**src/rtl/carga_rgb_if.sv**
```systemverilog
// rtl/carga_rgb_if.sv - board-side and timer-side signal bundle for the RGB loader
interface carga_rgb_if;
    logic       btn;
    logic [4:0] sw;
    logic       busy;
    logic [4:0] R;
    logic [4:0] G;
    logic [4:0] B;
    logic       enter;
    logic [2:0] sel;

    modport master (
        output btn, sw, busy,
        input  R, G, B, enter, sel
    );

    modport slave (
        input  btn, sw, busy,
        output R, G, B, enter, sel
    );
endinterface

```
**src/rtl/carga_rgb.sv**
```systemverilog
// rtl/carga_rgb.sv - debounced three-step R/G/B on-time loader with start pulse
module carga_rgb #(
    parameter int DEBOUNCE_CYCLES = 4,
    parameter int VAL_MAX         = 15,
    parameter int SENTINEL        = 16
) (
    input  logic        clk,
    input  logic        rst,
    carga_rgb_if.slave  io
);
    localparam int             CW       = (DEBOUNCE_CYCLES > 1) ? $clog2(DEBOUNCE_CYCLES) : 1;
    localparam logic [CW-1:0]  CNT_LAST = CW'(DEBOUNCE_CYCLES - 1);
    localparam logic [4:0]     VMAX     = 5'(VAL_MAX);
    localparam logic [4:0]     SENT     = 5'(SENTINEL);

    typedef enum logic [2:0] {IDLE, LOAD_R, LOAD_G, LOAD_B, FIRE} state_t;

    logic          sync1;
    logic          s;
    logic          db;
    logic          db_q;
    logic [CW-1:0] cnt;
    logic          press;
    logic [4:0]    val;
    state_t        state;
    logic [4:0]    r_q;
    logic [4:0]    g_q;
    logic [4:0]    b_q;
    logic          valid;

    // A new level must be seen DEBOUNCE_CYCLES times in a row before db follows it.
    always_ff @(posedge clk) begin
        if (rst) begin
            sync1 <= 1'b0;
            s     <= 1'b0;
            db    <= 1'b0;
            db_q  <= 1'b0;
            cnt   <= '0;
        end else begin
            sync1 <= io.btn;
            s     <= sync1;
            db_q  <= db;
            if (s == db) begin
                cnt <= '0;
            end else if (cnt == CNT_LAST) begin
                db  <= s;
                cnt <= '0;
            end else begin
                cnt <= cnt + CW'(1);
            end
        end
    end

    assign press = db & ~db_q;
    assign val   = (io.sw > VMAX) ? VMAX : io.sw;

    always_ff @(posedge clk) begin
        if (rst) begin
            state <= IDLE;
            r_q   <= '0;
            g_q   <= '0;
            b_q   <= '0;
            valid <= 1'b0;
        end else begin
            case (state)
                IDLE: begin
                    if (press && !io.busy) begin
                        valid <= 1'b0;
                        state <= LOAD_R;
                    end
                end
                LOAD_R: begin
                    if (press) begin
                        r_q   <= val;
                        state <= LOAD_G;
                    end
                end
                LOAD_G: begin
                    if (press) begin
                        g_q   <= val;
                        state <= LOAD_B;
                    end
                end
                LOAD_B: begin
                    if (press) begin
                        b_q   <= val;
                        valid <= 1'b1;
                        state <= FIRE;
                    end
                end
                FIRE:    state <= IDLE;
                default: state <= IDLE;
            endcase
        end
    end

    // Outputs decode registered state only, so sw never reaches them combinationally.
    assign io.R     = r_q;
    assign io.G     = g_q;
    assign io.B     = (valid && (state == IDLE || state == FIRE)) ? b_q : SENT;
    assign io.enter = (state == FIRE);
    assign io.sel   = (state == LOAD_R) ? 3'b100 :
                      (state == LOAD_G) ? 3'b010 :
                      (state == LOAD_B) ? 3'b001 : 3'b000;
endmodule

```
**src/flat_wrapper.sv**
```systemverilog
// flat-port wrapper written by rule: the top's interface ports become plain ports
module carga_rgb_flat 
#(
    parameter int DEBOUNCE_CYCLES = 4,
    parameter int VAL_MAX         = 15,
    parameter int SENTINEL        = 16
)
  (clk, rst, io_btn, io_sw, io_busy, io_R, io_G, io_B, io_enter, io_sel);
  carga_rgb_if io_i ();
  input  logic clk;
  input  logic rst;
  input wire logic [$bits(io_i.btn)-1:0] io_btn;
  input wire logic [$bits(io_i.sw)-1:0] io_sw;
  input wire logic [$bits(io_i.busy)-1:0] io_busy;
  output wire logic [$bits(io_i.R)-1:0] io_R;
  output wire logic [$bits(io_i.G)-1:0] io_G;
  output wire logic [$bits(io_i.B)-1:0] io_B;
  output wire logic [$bits(io_i.enter)-1:0] io_enter;
  output wire logic [$bits(io_i.sel)-1:0] io_sel;
  assign io_i.btn = io_btn;
  assign io_i.sw = io_sw;
  assign io_i.busy = io_busy;
  assign io_R = io_i.R;
  assign io_G = io_i.G;
  assign io_B = io_i.B;
  assign io_enter = io_i.enter;
  assign io_sel = io_i.sel;
  carga_rgb #(.DEBOUNCE_CYCLES(DEBOUNCE_CYCLES), .VAL_MAX(VAL_MAX), .SENTINEL(SENTINEL)) u_core (.clk(clk), .rst(rst), .io(io_i));
endmodule
```
**config.mk**
```make
export PLATFORM = ihp-sg13g2
export DESIGN_NAME = carga_rgb_flat
export DESIGN_NICKNAME = d
export VERILOG_FILES = /design/src/rtl/carga_rgb_if.sv /design/src/rtl/carga_rgb.sv /design/src/flat_wrapper.sv
export SDC_FILE = /design/constraint.sdc
export NUM_CORES = 1
export LEC_CHECK = 0
export BUFFER_PORTS_ARGS = -buffer_cell sg13g2_buf_2
export CORE_ASPECT_RATIO = 0.75
export CORE_UTILIZATION = 30
export CTS_CLUSTER_SIZE = 7
export DETAILED_ROUTE_END_ITERATION = 10
export SETUP_SLACK_MARGIN = 0.4
export SYNTH_ARGS = -nofsm -noshare
export SYNTH_HDL_FRONTEND = slang
export SYNTH_SLANG_ARGS = --single-unit
```
**constraint.sdc**
```tcl
create_clock -name clk -period 2.9 [get_ports clk]
set_clock_uncertainty 0.15 [all_clocks]
set_input_delay 0.145 -clock clk [delete_from_list [all_inputs] [get_ports clk]]
set_output_delay 0.145 -clock clk [all_outputs]
set_load 0.02 [all_outputs]
```
**ihp-sg13g2_excerpts/config.mk**
```make
# Some lines of ihp-sg13g2/config.mk
# The design's config.mk overrides what is set with ?=.
export DONT_USE_CELLS += \
sg13g2_lgcp_1 \
sg13g2_sighold \
sg13g2_slgcp_1 \
sg13g2_dfrbp_2
export MIN_ROUTING_LAYER    ?= Metal2
export MAX_ROUTING_LAYER    ?= Metal5
```
**ihp-sg13g2_excerpts/tech.lef**
```lef
# Some lines of ihp-sg13g2/lef/sg13g2_tech.lef
LAYER Metal1
  TYPE ROUTING ;
  DIRECTION HORIZONTAL ;
  PITCH 0.42 ;
  WIDTH 0.16 ;
END Metal1
LAYER Metal2
  TYPE ROUTING ;
  DIRECTION VERTICAL ;
  PITCH 0.48 ;
  WIDTH 0.20 ;
END Metal2
LAYER Metal3
  TYPE ROUTING ;
  DIRECTION HORIZONTAL ;
  PITCH 0.42 ;
  WIDTH 0.20 ;
END Metal3
LAYER Metal4
  TYPE ROUTING ;
  DIRECTION VERTICAL ;
  PITCH 0.48 ;
  WIDTH 0.20 ;
END Metal4
LAYER Metal5
  TYPE ROUTING ;
  DIRECTION HORIZONTAL ;
  PITCH 0.42 ;
  WIDTH 0.20 ;
END Metal5
# Some lines of ihp-sg13g2/lef/sg13g2_stdcell.lef
SITE CoreSite
  CLASS CORE ;
  SIZE 0.48 BY 3.78 ;
END CoreSite
```
**ihp-sg13g2_excerpts/setRC.tcl**
```tcl
# Some lines of ihp-sg13g2/setRC.tcl
# kohm/um and pF/um, for estimates until the routed wires are extracted.
set_layer_rc -layer Metal2 -resistance 2.53519E-03 -capacitance 1.69121E-04
set_layer_rc -layer Metal3 -resistance 1.54329E-03 -capacitance 1.82832E-04
set_layer_rc -layer Metal4 -resistance 6.31424E-04 -capacitance 1.66454E-04
set_layer_rc -layer Metal5 -resistance 6.84051E-04 -capacitance 8.57431E-05
set_wire_rc -signal -resistance 2.07259E-03 -capacitance 1.73072E-04
set_wire_rc -clock -resistance 2.48603E-03 -capacitance 1.44812E-04
```
**ihp-sg13g2_excerpts/cells.lib**
```liberty
/* Excerpt of the cell library that the flow read, with its values unchanged. Cells: for some kinds
   of gate, the type with the most total area after synthesis of the first run. Some cells of the
   worst setup path after layout of the first run are included. Some of that path's arcs have their
   delay table, in full. The other tables are samples, cut to their first index points. Other cells,
   attributes and tables are omitted. */
/* ihp-sg13g2/lib/sg13g2_stdcell_typ_1p20V_25C.lib */
library (sg13g2_stdcell_typ_1p20V_25C) {
  delay_model : table_lookup;
  capacitive_load_unit (1,pf);
  leakage_power_unit : "1pW";
  time_unit : "1ns";
  voltage_unit : "1V";
  nom_temperature : 25;
  nom_voltage : 1.2;
  operating_conditions (sg13g2_stdcell_typ_1p20V_25C) {
    process : 1;
    temperature : 25;
    voltage : 1.2;
  }
  lu_table_template (TIMING_DELAY_7x7ds1) {
    variable_1 : input_net_transition;
    variable_2 : total_output_net_capacitance;
  }
  power_lut_template (passive_POWER_7x1ds1) {
    variable_1 : input_transition_time;
  }
  cell (sg13g2_and2_1) {
    area : 9.072;
    cell_leakage_power : 137.61;
    pin (X) {
      direction : "output";
      function : "(A*B)";
    }
    pin (A) {
      direction : "input";
      capacitance : 0.00254256;
    }
    pin (B) {
      direction : "input";
      capacitance : 0.00253612;
    }
  }
  cell (sg13g2_buf_2) {
    area : 9.072;
    pin (X) {
      direction : "output";
      function : "A";
      timing () {
        related_pin : "A";
        timing_sense : positive_unate;
        timing_type : combinational;
        cell_rise (TIMING_DELAY_7x7ds1) {
          index_1 ("0.0186, 0.0966, 0.174, 0.3294, 0.6408, 1.263, 2.5074");
          index_2 ("0.001, 0.0468, 0.078, 0.1296, 0.216, 0.36, 0.6");
          values ( \
            "0.0560683, 0.126202, 0.169967, 0.241918, 0.362315, 0.562233, 0.895548", \
            "0.0935084, 0.164723, 0.20844, 0.280341, 0.400506, 0.601202, 0.934418", \
            "0.117733, 0.190429, 0.234213, 0.306203, 0.42641, 0.626761, 0.960431", \
            "0.152792, 0.229717, 0.272788, 0.344359, 0.46425, 0.664215, 0.997503", \
            "0.200937, 0.287749, 0.330368, 0.401223, 0.520785, 0.719891, 1.05289", \
            "0.26609, 0.368462, 0.411913, 0.48229, 0.601108, 0.800279, 1.13212", \
            "0.354724, 0.48041, 0.528316, 0.600564, 0.719995, 0.917843, 1.24889" \
          );
        }
      }
    }
    pin (A) {
      direction : "input";
      capacitance : 0.00261926;
    }
  }
  cell (sg13g2_dfrbpq_1) {
    area : 48.9888;
    cell_leakage_power : 510.516;
    pin (Q) {
      direction : "output";
      function : "IQ";
      timing () {
        related_pin : "CLK";
        timing_sense : non_unate;
        timing_type : rising_edge;
        cell_fall (TIMING_DELAY_7x7ds1) {
          index_1 ("0.0186, 0.0966, 0.174, 0.3294, 0.6408, 1.263, 2.5074");
          index_2 ("0.001, 0.0234, 0.039, 0.0648, 0.108, 0.18, 0.3");
          values ( \
            "0.154285, 0.209118, 0.243731, 0.300859, 0.396453, 0.555453, 0.820278", \
            "0.191894, 0.246853, 0.281603, 0.338701, 0.434144, 0.593605, 0.857955", \
            "0.217177, 0.272107, 0.306819, 0.363899, 0.459339, 0.618299, 0.883161", \
            "0.253708, 0.308658, 0.343414, 0.400468, 0.495945, 0.654813, 0.919667", \
            "0.304544, 0.359502, 0.394272, 0.451322, 0.546755, 0.705678, 0.97054", \
            "0.373717, 0.428682, 0.463415, 0.520528, 0.615938, 0.774976, 1.03977", \
            "0.460282, 0.51517, 0.549932, 0.607023, 0.702482, 0.861511, 1.12629" \
          );
        }
      }
    }
    pin (CLK) {
      direction : "input";
      capacitance : 0.00276968;
      internal_power () {
        rise_power (passive_POWER_7x1ds1) {
          index_1 ("0.0186, 0.0966");
          values ( \
            "0.0110468, 0.0106605" \
          );
        }
      }
    }
    pin (D) {
      direction : "input";
      capacitance : 0.00141962;
    }
    pin (RESET_B) {
      direction : "input";
      capacitance : 0.00508666;
    }
    ff (IQ,IQN) {
      clear : "RESET_B'";
      clocked_on : "CLK";
      next_state : "D";
    }
  }
  cell (sg13g2_mux2_1) {
    area : 18.144;
    cell_leakage_power : 246.339;
    pin (X) {
      direction : "output";
      function : "(!S*A0)+(S*A1)";
    }
    pin (A0) {
      direction : "input";
      capacitance : 0.00278055;
    }
    pin (A1) {
      direction : "input";
      capacitance : 0.00288461;
    }
    pin (S) {
      direction : "input";
      capacitance : 0.00505031;
    }
  }
  cell (sg13g2_nor2b_1) {
    area : 9.072;
    cell_leakage_power : 130.258;
    pin (Y) {
      direction : "output";
      function : "!(A+!B_N)";
    }
    pin (A) {
      direction : "input";
      capacitance : 0.00292348;
    }
    pin (B_N) {
      direction : "input";
      capacitance : 0.00226593;
    }
  }
}
```
-- Word-level counts from Yosys, hierarchy flattened
Cells that the tools add are included.
- output and inout port bits: 19
- register bits after elaboration: 25
- logic and storage cells: 51
- $add $sub $neg: 1
- bitwise logic cells: 3
- reduce and logical (&&, ||, !) cells: 13
- order comparisons: 1
- equality and inequality tests: 10
- multiplexer cells: 13
- operator list (operator ; number):
    2-to-1 mux 3 bit ; 6
    case mux 3 bit (4 select lines) ; 1
    2-to-1 mux 5 bit ; 2
    != test 2 x 1 -> 1 bit (second input constant) ; 4
    AND reduction 2 bit ; 4
    == test 3 x 2 -> 1 bit (second input constant) ; 2
    greater-than comparator 5 x 4 -> 1 bit (second input constant) ; 1
    AND reduction 4 bit ; 1
    == test 3 x 1 -> 1 bit (second input constant) ; 1
    == test 3 bit (second input constant) ; 1
    logical NOT 3 bit ; 1
    2-to-1 mux 1 bit ; 3
    AND reduction 3 bit ; 1
    OR reduction 3 bit ; 1
    adder 2 x 1 -> 2 bit (second input constant) ; 1
    == test 2 bit (second input constant) ; 1
    logical AND 1 bit ; 2
    inverter 1 bit ; 2
    case mux 1 bit (2 select lines) ; 1
    nonzero test 2 bit ; 1
    bitwise AND 1 bit ; 1
    == test 1 bit ; 1
    logical NOT 1 bit ; 1
    logical OR 1 bit ; 1

-- Logic depth before layout (Yosys ltp)
Gate-level depths: netlist of the first run.
- depth after elaboration: 5
- depth in mapped cells: 4
- gate-level depth less buffers: 3

-- Least setup slack after synthesis of the first run
OpenSTA, ideal clock, no wires.
- kind: register -> register
- start point: reg u_core.state[2]
- end point: reg u_core.r_q[0], in the netlist u_core.io.R[0]
- data required time: 2.628 ns
- buffers on the path: 0
- path slack: 1.939 ns
- arrival: 0.689 ns
- period minus slack after synthesis: 0.961 ns
- cell stages (with the launch flop): 4
- cells stage by stage: dfrbpq_1 nand2b_2 nor3_2 mux2_1
- word-level cells in the longest chain between the ends: 2
- RTL lines (item ; line ; text):
    start, declared ; carga_rgb.sv:25 ; state_t state;
    start signal, assigned ; carga_rgb.sv:59 ; state <= IDLE;
    start signal, assigned ; carga_rgb.sv:69 ; state <= LOAD_R;
    start signal, assigned ; carga_rgb.sv:75 ; state <= LOAD_G;
    == test 3 x 1 -> 1 bit ; carga_rgb.sv:65 ; case (state)
    AND reduction 2 bit (no line) ; -- ;
    end signal, assigned ; carga_rgb.sv:74 ; r_q <= val;
    end, declared ; carga_rgb.sv:26 ; logic [4:0] r_q;
Every way passes these cells.
A chain may end at the register's enable or synchronous reset.

-- Worst setup path after layout of the first run
- start point: reg u_core.state[1]
- end point: out io_B[3]
- word-level cells in the longest chain between the ends: 4
- RTL lines (item ; line ; text):
    == test 3 bit / logical NOT 3 bit (equally long branches) ; carga_rgb.sv:100 ; assign io.B = (valid && (state == IDLE || state == FIRE)) ? b_q : SENT;
    logical OR 1 bit * ; carga_rgb.sv:100 ;
    logical AND 1 bit * ; carga_rgb.sv:100 ;
    2-to-1 mux 5 bit * ; carga_rgb.sv:100 ;
    end, declared ; flat_wrapper.sv:17 ; output wire logic [$bits(io_i.B)-1:0] io_B;
Mark *: on every way between the ends. The rest lies on a longest branch, timed or not.

-- Cells and area after synthesis of the first run, for the excerpt's cell types
- instances and area (library cell ; number ; area of all instances (sq um)):
    dfrbpq_1 ; 22 ; 1077.8
    mux2_1 ; 12 ; 217.7
    nor2b_1 ; 15 ; 136.1
    and2_1 ; 7 ; 63.5
    buf_2 ; 2 ; 18.1
    other types (21) ; 47 ; 471.7
    all cells ; 105 ; 1985.0

-- Worst setup path after layout of the first run, arc by arc
Extracted parasitics: loads include the wires, and delays are computed at the effective capacitance, not at the whole load.
- kind: register -> output
- clock arrival at the launching flip-flop: 0.1870 ns
- arc by arc (library cell ; pins ; edges ; wire delay to the input (ns) ; slew at the input (ns) ; load (pF) ; arc delay (ns) ; arrival at the output (ns)):
    dfrbpq_1 ; CLK -> Q ; rise -> fall ; 0.0000 ; 0.0426 ; 0.0078 ; 0.1825 ; 0.3695
    buf_1 ; A -> X ; fall -> fall ; 0.0000 ; 0.0330 ; 0.0382 ; 0.1470 ; 0.5166
    nor2_1 ; B -> Y ; fall -> rise ; 0.0004 ; 0.1233 ; 0.0106 ; 0.1276 ; 0.6445
    and2_1 ; B -> X ; rise -> rise ; 0.0001 ; 0.1158 ; 0.0242 ; 0.1790 ; 0.8235
    and2_1 ; B -> X ; rise -> rise ; 0.0003 ; 0.1064 ; 0.0059 ; 0.1198 ; 0.9436
    buf_2 ; A -> X ; rise -> rise ; 0.0001 ; 0.0381 ; 0.0246 ; 0.1015 ; 1.0451
- arrival: 1.0455 ns
- data required time: 2.6050 ns
- path slack: 1.5595 ns

==> flow_metrics.tcl, run 1 <==
set metrics [dict create \
    status "finished, final reports clean" \
    r2r-start "u_core.state[0]" \
    cts.path.max_buffers 2 \
    synthCells 105 \
    area_delta_synth_final_pct 23.7 \
    synth_cell_types 26 \
    fmax_mhz 746 \
    gr-usage-all-layers_pct 3.84 \
    p_leak_nw 254 \
    ctsHtreeMaxLevel 2 \
    crit_path_end_kind "output port" \
    die_area_um2 13600 \
    clkTransAtPathRegs_ps 40 \
    viasPerCell 5.07 \
    setup-tns-final_ps 0 \
    antenna_left 0 \
    layout_common_cells "25 x buf_2, 22 x dfrbpq_1, 22 x tiehi" \
    synth.cell_area_um2 1980 \
    cts-resized-gates 0 \
    multi_input_area_um2 809 \
    tap_cells 0 \
    cts_made_buffers 5 \
    ios 28 \
    routedWlPerCell_um 21.6 \
    hold_class "input port to register" \
    tritoncts "built" \
    whs_ps 53.2 \
    rows 18 \
    start_util_pct 31.2 \
    port_buffers 25 \
    drt-total-wl_um 3440 \
    die_h_um 105 \
    place_congestion 0.487 \
    rsz0062_at_grt "no" \
    mostFrequentLayoutCell "buf_2" \
    fin_crit_ps 1340 \
    rr_endpoint "u_core.b_q[2]" \
    ctsRootBufferMaster "buf_4" \
    finalSetupViolCount 0 \
    post-route-period-util_pct 46.2 \
    drv_fanout 0 \
    clk_latency_ps 190 \
    antenna_found_initial 0 \
    rrSetupSlack_ps 1700 \
    startpoint "u_core.state[1]" \
    peakVddDrop_v 0.00173 \
    worst_r2r_path_depth 3 \
    cap_violations 0 \
    crit_type "register to output port" \
    cts_setup_buffers 0 \
    nets 168 \
    start_kind "register" \
    hpwl_um 2750 \
    grt_pass1_wl_um 5600 \
    routed-via-count 806 \
    die_w_um 129 \
    grt_pass1_vias 862 \
    powerDensity_nw_per_um2 229 \
    ys.warnings.count 1 \
    grt_max_degree 9 \
    core_um2 6370 \
    yosysSeqAreaShare_pct 54.3 \
    first_pass_iters 2 \
    diodes 0 \
    drive_gt1_share_pct 23.3 \
    worstSetupEndpoint "io_B[3]" \
    numClockSinks 22 \
    cp.required_ps 2610 \
    hold_viol_final 0 \
    slew_viol_final 0 \
    crit_arrival_ps 1050 \
    grt.overflow.total 0 \
    crit_path_max_fanout 8 \
    drc 0 \
    tightest_slew_ps 333 \
    fillers 403 \
    ys_seq_elements 22 \
    avgSynthCellArea_um2 18.9 \
    final-seq-area_um2 1080 \
    slew_headroom_pct 86.7 \
    dr.first_iter.drc_count 32 \
]
registers in the layout, summed over array words and instances (netlist names):
register	flops
u_core.db	1
u_core.state	3
u_core.valid	1
u_core.io.R	4
u_core.s	1
u_core.db_q	1
u_core.b_q	4
u_core.io.G	4
u_core.sync1	1
u_core.cnt	2
where the power goes:
part	internal, mW	total (mW)	switching, mW
clock network	0.0655	0.130	0.0644
logic	0.00777	0.0199	0.0121
registers	0.411	0.412	0.000534
total	0.484	0.562	0.0771
how the worst min path moves through the flow:
stage	start	end	slack, ps	cells after the start
CTS	io_busy	u_core.state[0]	40	4
detailed placement	u_core.sync1	u_core.s	100	1
global placement	u_core.sync1	u_core.s	100	1
finish	io_busy	u_core.state[0]	50	4
floorplan	io_btn	u_core.sync1	90	1
global route	io_busy	u_core.state[0]	70	4
per-layer routing:
metal   part of all wire (%)  wire, µm  GRT usage [%]
Metal5                     0         0              0
Metal4                  0.81        28              0
Metal3                    46      1580           6.22
Metal2                    53      1830           9.50
worst max-delay path, stage by stage (launching register included):
cell,delay (ps)
dfrbpq_1,180
buf_1,150
nor2_1,130
and2_1,180
and2_1,120
buf_2,100
layout make-up:
cell class	count	area share, %
clock inverters	2	0.443
clock buffers	5	2.96
inverters	1	0.222
repair buffers	32	12.4
tie cells	24	7.10
multi-input cells	73	33.0
flip-flops and latches	22	43.9
cells by family (layout without fill, tap and decap cells):
family	count (synthesis)	after routing	synth area share (%)
AND/OR/NAND/NOR	54	54	25.8
multiplexers	12	12	11.0
buffers and inverters	8	40	4.20
AO/OA/AOI/OAI	4	4	1.83
XOR/XNOR	3	3	2.19
flip-flops	22	22	54.3
other	2	24	0.731
Yosys cell counts (all sizes together):
cell	count	area [µm²]
dfrbpq	22	1080
nor2b	17	161
nor2	13	94.3
mux2	12	218
and2	7	63.5
buf	7	78.0
nand2b	4	52.6
nor3	4	50.8
a21oi	3	27.2
nand2	3	21.8
nand3	2	18.1
nand3b	2	25.4
xnor2	2	29.0
inv	1	5.44
o21ai	1	9.07
or2	1	9.07
or4	1	14.5
tiehi	1	7.26
tielo	1	7.26
xor2	1	14.5
per-stage QoR:
step	instances	power, mW	util (%)	setup slack [ps]	instance area, µm²
finish	159	0.562	38.5	1560	2450
global route	159	0.583	38.5	1460	2450
CTS	159	0.568	38.5	1540	2450
detailed placement	149	0.434	36.5	1710	2320
global placement	149	0.433	36.5	1740	2320
floorplan	127	0.428	-	1940	2140
what timing repair did:
action                     CTS  global route
hold endpoints to repair     7             0
hold buffers                 3             0
setup endpoints to repair    0             0
No activity file was read; power rests on OpenSTA's default activity.
==> run 2: changes to the inputs <==
==> constraint.sdc (replaced) <==
create_clock -name clk -period 1.1 [get_ports clk]
set_clock_uncertainty 0.15 [all_clocks]
set_input_delay 0.055 -clock clk [delete_from_list [all_inputs] [get_ports clk]]
set_output_delay 0.055 -clock clk [all_outputs]
set_load 0.02 [all_outputs]
==> run 2 against run 1 <==
  * The run now ends with hold timing unresolved
  * Worst hold slack worse by 83 ps
  * Clock-buffer cell count is 1 higher
  * Die area did not move
  * Critical path depth did not move
  * Worst setup slack worse by 1500 ps
  * Highest routed layer unchanged
  * Critical path type is now register to register
  * Power increased to 2.7 times the previous value
  * Sequential cell count unchanged
  * Critical endpoint is now u_core.io.G[2]
==> flow_metrics.tcl, run 2 (synthesis gave the netlist of run 1 again) <==
set metrics [dict create \
    status "finished, violations left" \
    violations "hold timing" \
    p_seq_share_pct 72.0 \
    setup-tns-final_ps 0 \
    fmax_mhz 971 \
    numClockSinks 22 \
    drc 0 \
    p_switching_mw 0.222 \
    drt-metal2-wl_um 2430 \
    crit_path_max_fanout 4 \
    metal3_usage_pct 6.49 \
    crit_arrival_ps 960 \
    start_kind "register" \
    area_delta_synth_final_pct 49.9 \
    post-route-period-util_pct 93.7 \
    multi_input_area_um2 858 \
    rows 18 \
    numPlacedInstances 151 \
    layout_common_cells "22 x tiehi, 19 x buf_8, 17 x buf_1" \
    slew_viol_final 0 \
    drv_fanout 0 \
    postPlaceCellArea_um2 2360 \
    hold_viol_final 1 \
    grt_max_degree 9 \
    fin_util_pct 46.7 \
    hpwl_um 2810 \
    die_w_um 129 \
    p_comb_share_pct 3.4 \
    crit_type "register to register" \
    crit_path_end_kind "register" \
    busiest_layer "Metal2" \
    path_cells "buf_1, nand2b_2, nor3_2, buf_8, mux2_1" \
    tightest_slew_ps 190 \
    cpPeakStageDelay_ps 200 \
    p_leak_nw 236 \
    whs_ps -30.0 \
    cts_made_buffers 5 \
    final-seq-area_um2 1100 \
    holdBufCountCts 1 \
    final_cell_area_um2 2980 \
    dr.first_iter.drc_count 56 \
    ctsHtreeMaxLevel 2 \
    nets 189 \
    cp.buffers_inverters 2 \
    clkTransAtPathRegs_ps 50 \
    rsz0062_at_grt "yes" \
    critPathTopFamily "simple AND/OR/NAND/NOR gates" \
    power_mw 1.51 \
    port_buffers 25 \
    slew_headroom_pct 92.4 \
    powerDensity_nw_per_um2 507 \
    cap_violations 0 \
    gr-usage-all-layers_pct 4.43 \
    grtUsagemetal2_pct 11.8 \
    fillers 373 \
    stdcell_count 181 \
    die_area_um2 13600 \
    mostFrequentLayoutCell "tiehi" \
    power.share.clock_pct 24.5 \
    start_util_pct 31.2 \
    place_congestion 0.486 \
    antenna_found_initial 0 \
    first_pass_iters 4 \
    diodes 0 \
    ctsRootBufferMaster "buf_4" \
    routed-via-count 885 \
    tritoncts "built" \
    drive_gt1_share_pct 41.4 \
    grt.overflow.total 0 \
    grt_pass1_vias 956 \
    cts.path.max_buffers 2 \
    grt_use_metal4_pct 0 \
    die_h_um 105 \
    routedWlPerCell_um 22.7 \
    peakVddDrop_v 0.00404 \
    wl_metal4_um 57 \
    viasPerCell 4.89 \
    hold_class "input port to register" \
    drt-total-wl_um 4100 \
    p_sw_share_pct 14.7 \
    antenna_left 0 \
    clk_latency_ps 190 \
    wl_metal3_um 1610 \
    finalSetupViolCount 0 \
    cp.required_ps 1030 \
    fin_crit_ps 1030 \
    grt_pass1_wl_um 6360 \
    core_um2 6370 \
    p_int_mw 1.29 \
    setup_slack_ps 69.8 \
    slowest_stage "dfrbpq_2" \
    post-place-ws_ps 58.2 \
    ios 28 \
    tap_cells 0 \
]
==> run 2: cell count changes in the layout (fill, tap and decap cells not counted), sizes merged <==
cell and change:
buf +24, dlygate4sd3 -2
==> run 2: worst min-delay path: cells and delay by family <==
| kind | cells | cell delay (ps) |
|---|---|---|
| buffers and inverters | 1 | 60 |
| and+or+nand+nor | 2 | 100 |
| AOI/OAI and AO/OA | 1 | 70 |
==> run 2: power groups by stage <==
stage	sequential (mW)	combinational, mW	clock, mW
6_report	1.09	0.0520	0.370
3_3_place_gp	1.10	0.0453	0
2_1_floorplan	1.10	0.0305	0
5_1_grt	1.09	0.0589	0.409
4_1_cts	1.09	0.0494	0.376
3_5_place_dp	1.10	0.0471	0
==> run 2: final timing paths <==
check,start,endpoint,slack (ps),depth (start not counted)
worst max-delay path,u_core.state[0],u_core.io.G[2],70,5
worst min-delay path,io_busy,u_core.state[0],-30,4
worst max register to register,u_core.state[0],u_core.io.G[2],70,5
worst min register to register,u_core.sync1,u_core.s,110,1
==> run 2: final cells by class <==
type | instances | share of cell area [%]
clock buffer | 6 | 2.68
tie | 24 | 5.85
sequential | 22 | 37.0
timing repair buffer | 53 | 25.1
clock inverter | 2 | 0.366
multi-input combinational | 73 | 28.8
inverter | 1 | 0.244
==> run 2: timing repair <==
| action | in CTS | in global routing |
|---|---|---|
| endpoints found under the setup margin | 33 | 37 |
| setup buffers | 15 | 6 |
| endpoints found under the hold margin | 2 | 1 |
| pin swaps | 10 | 14 |
| gates resized for setup | 25 | 15 |
==> run 2: metal layers <==
| metal | part of all wire [%] | vias up |
|---|---|---|
| Metal4 | 1.4 | 0 |
| Metal3 | 39 | 21 |
| Metal1 | - | 484 |
| Metal5 | 0 | - |
| Metal2 | 59 | 380 |
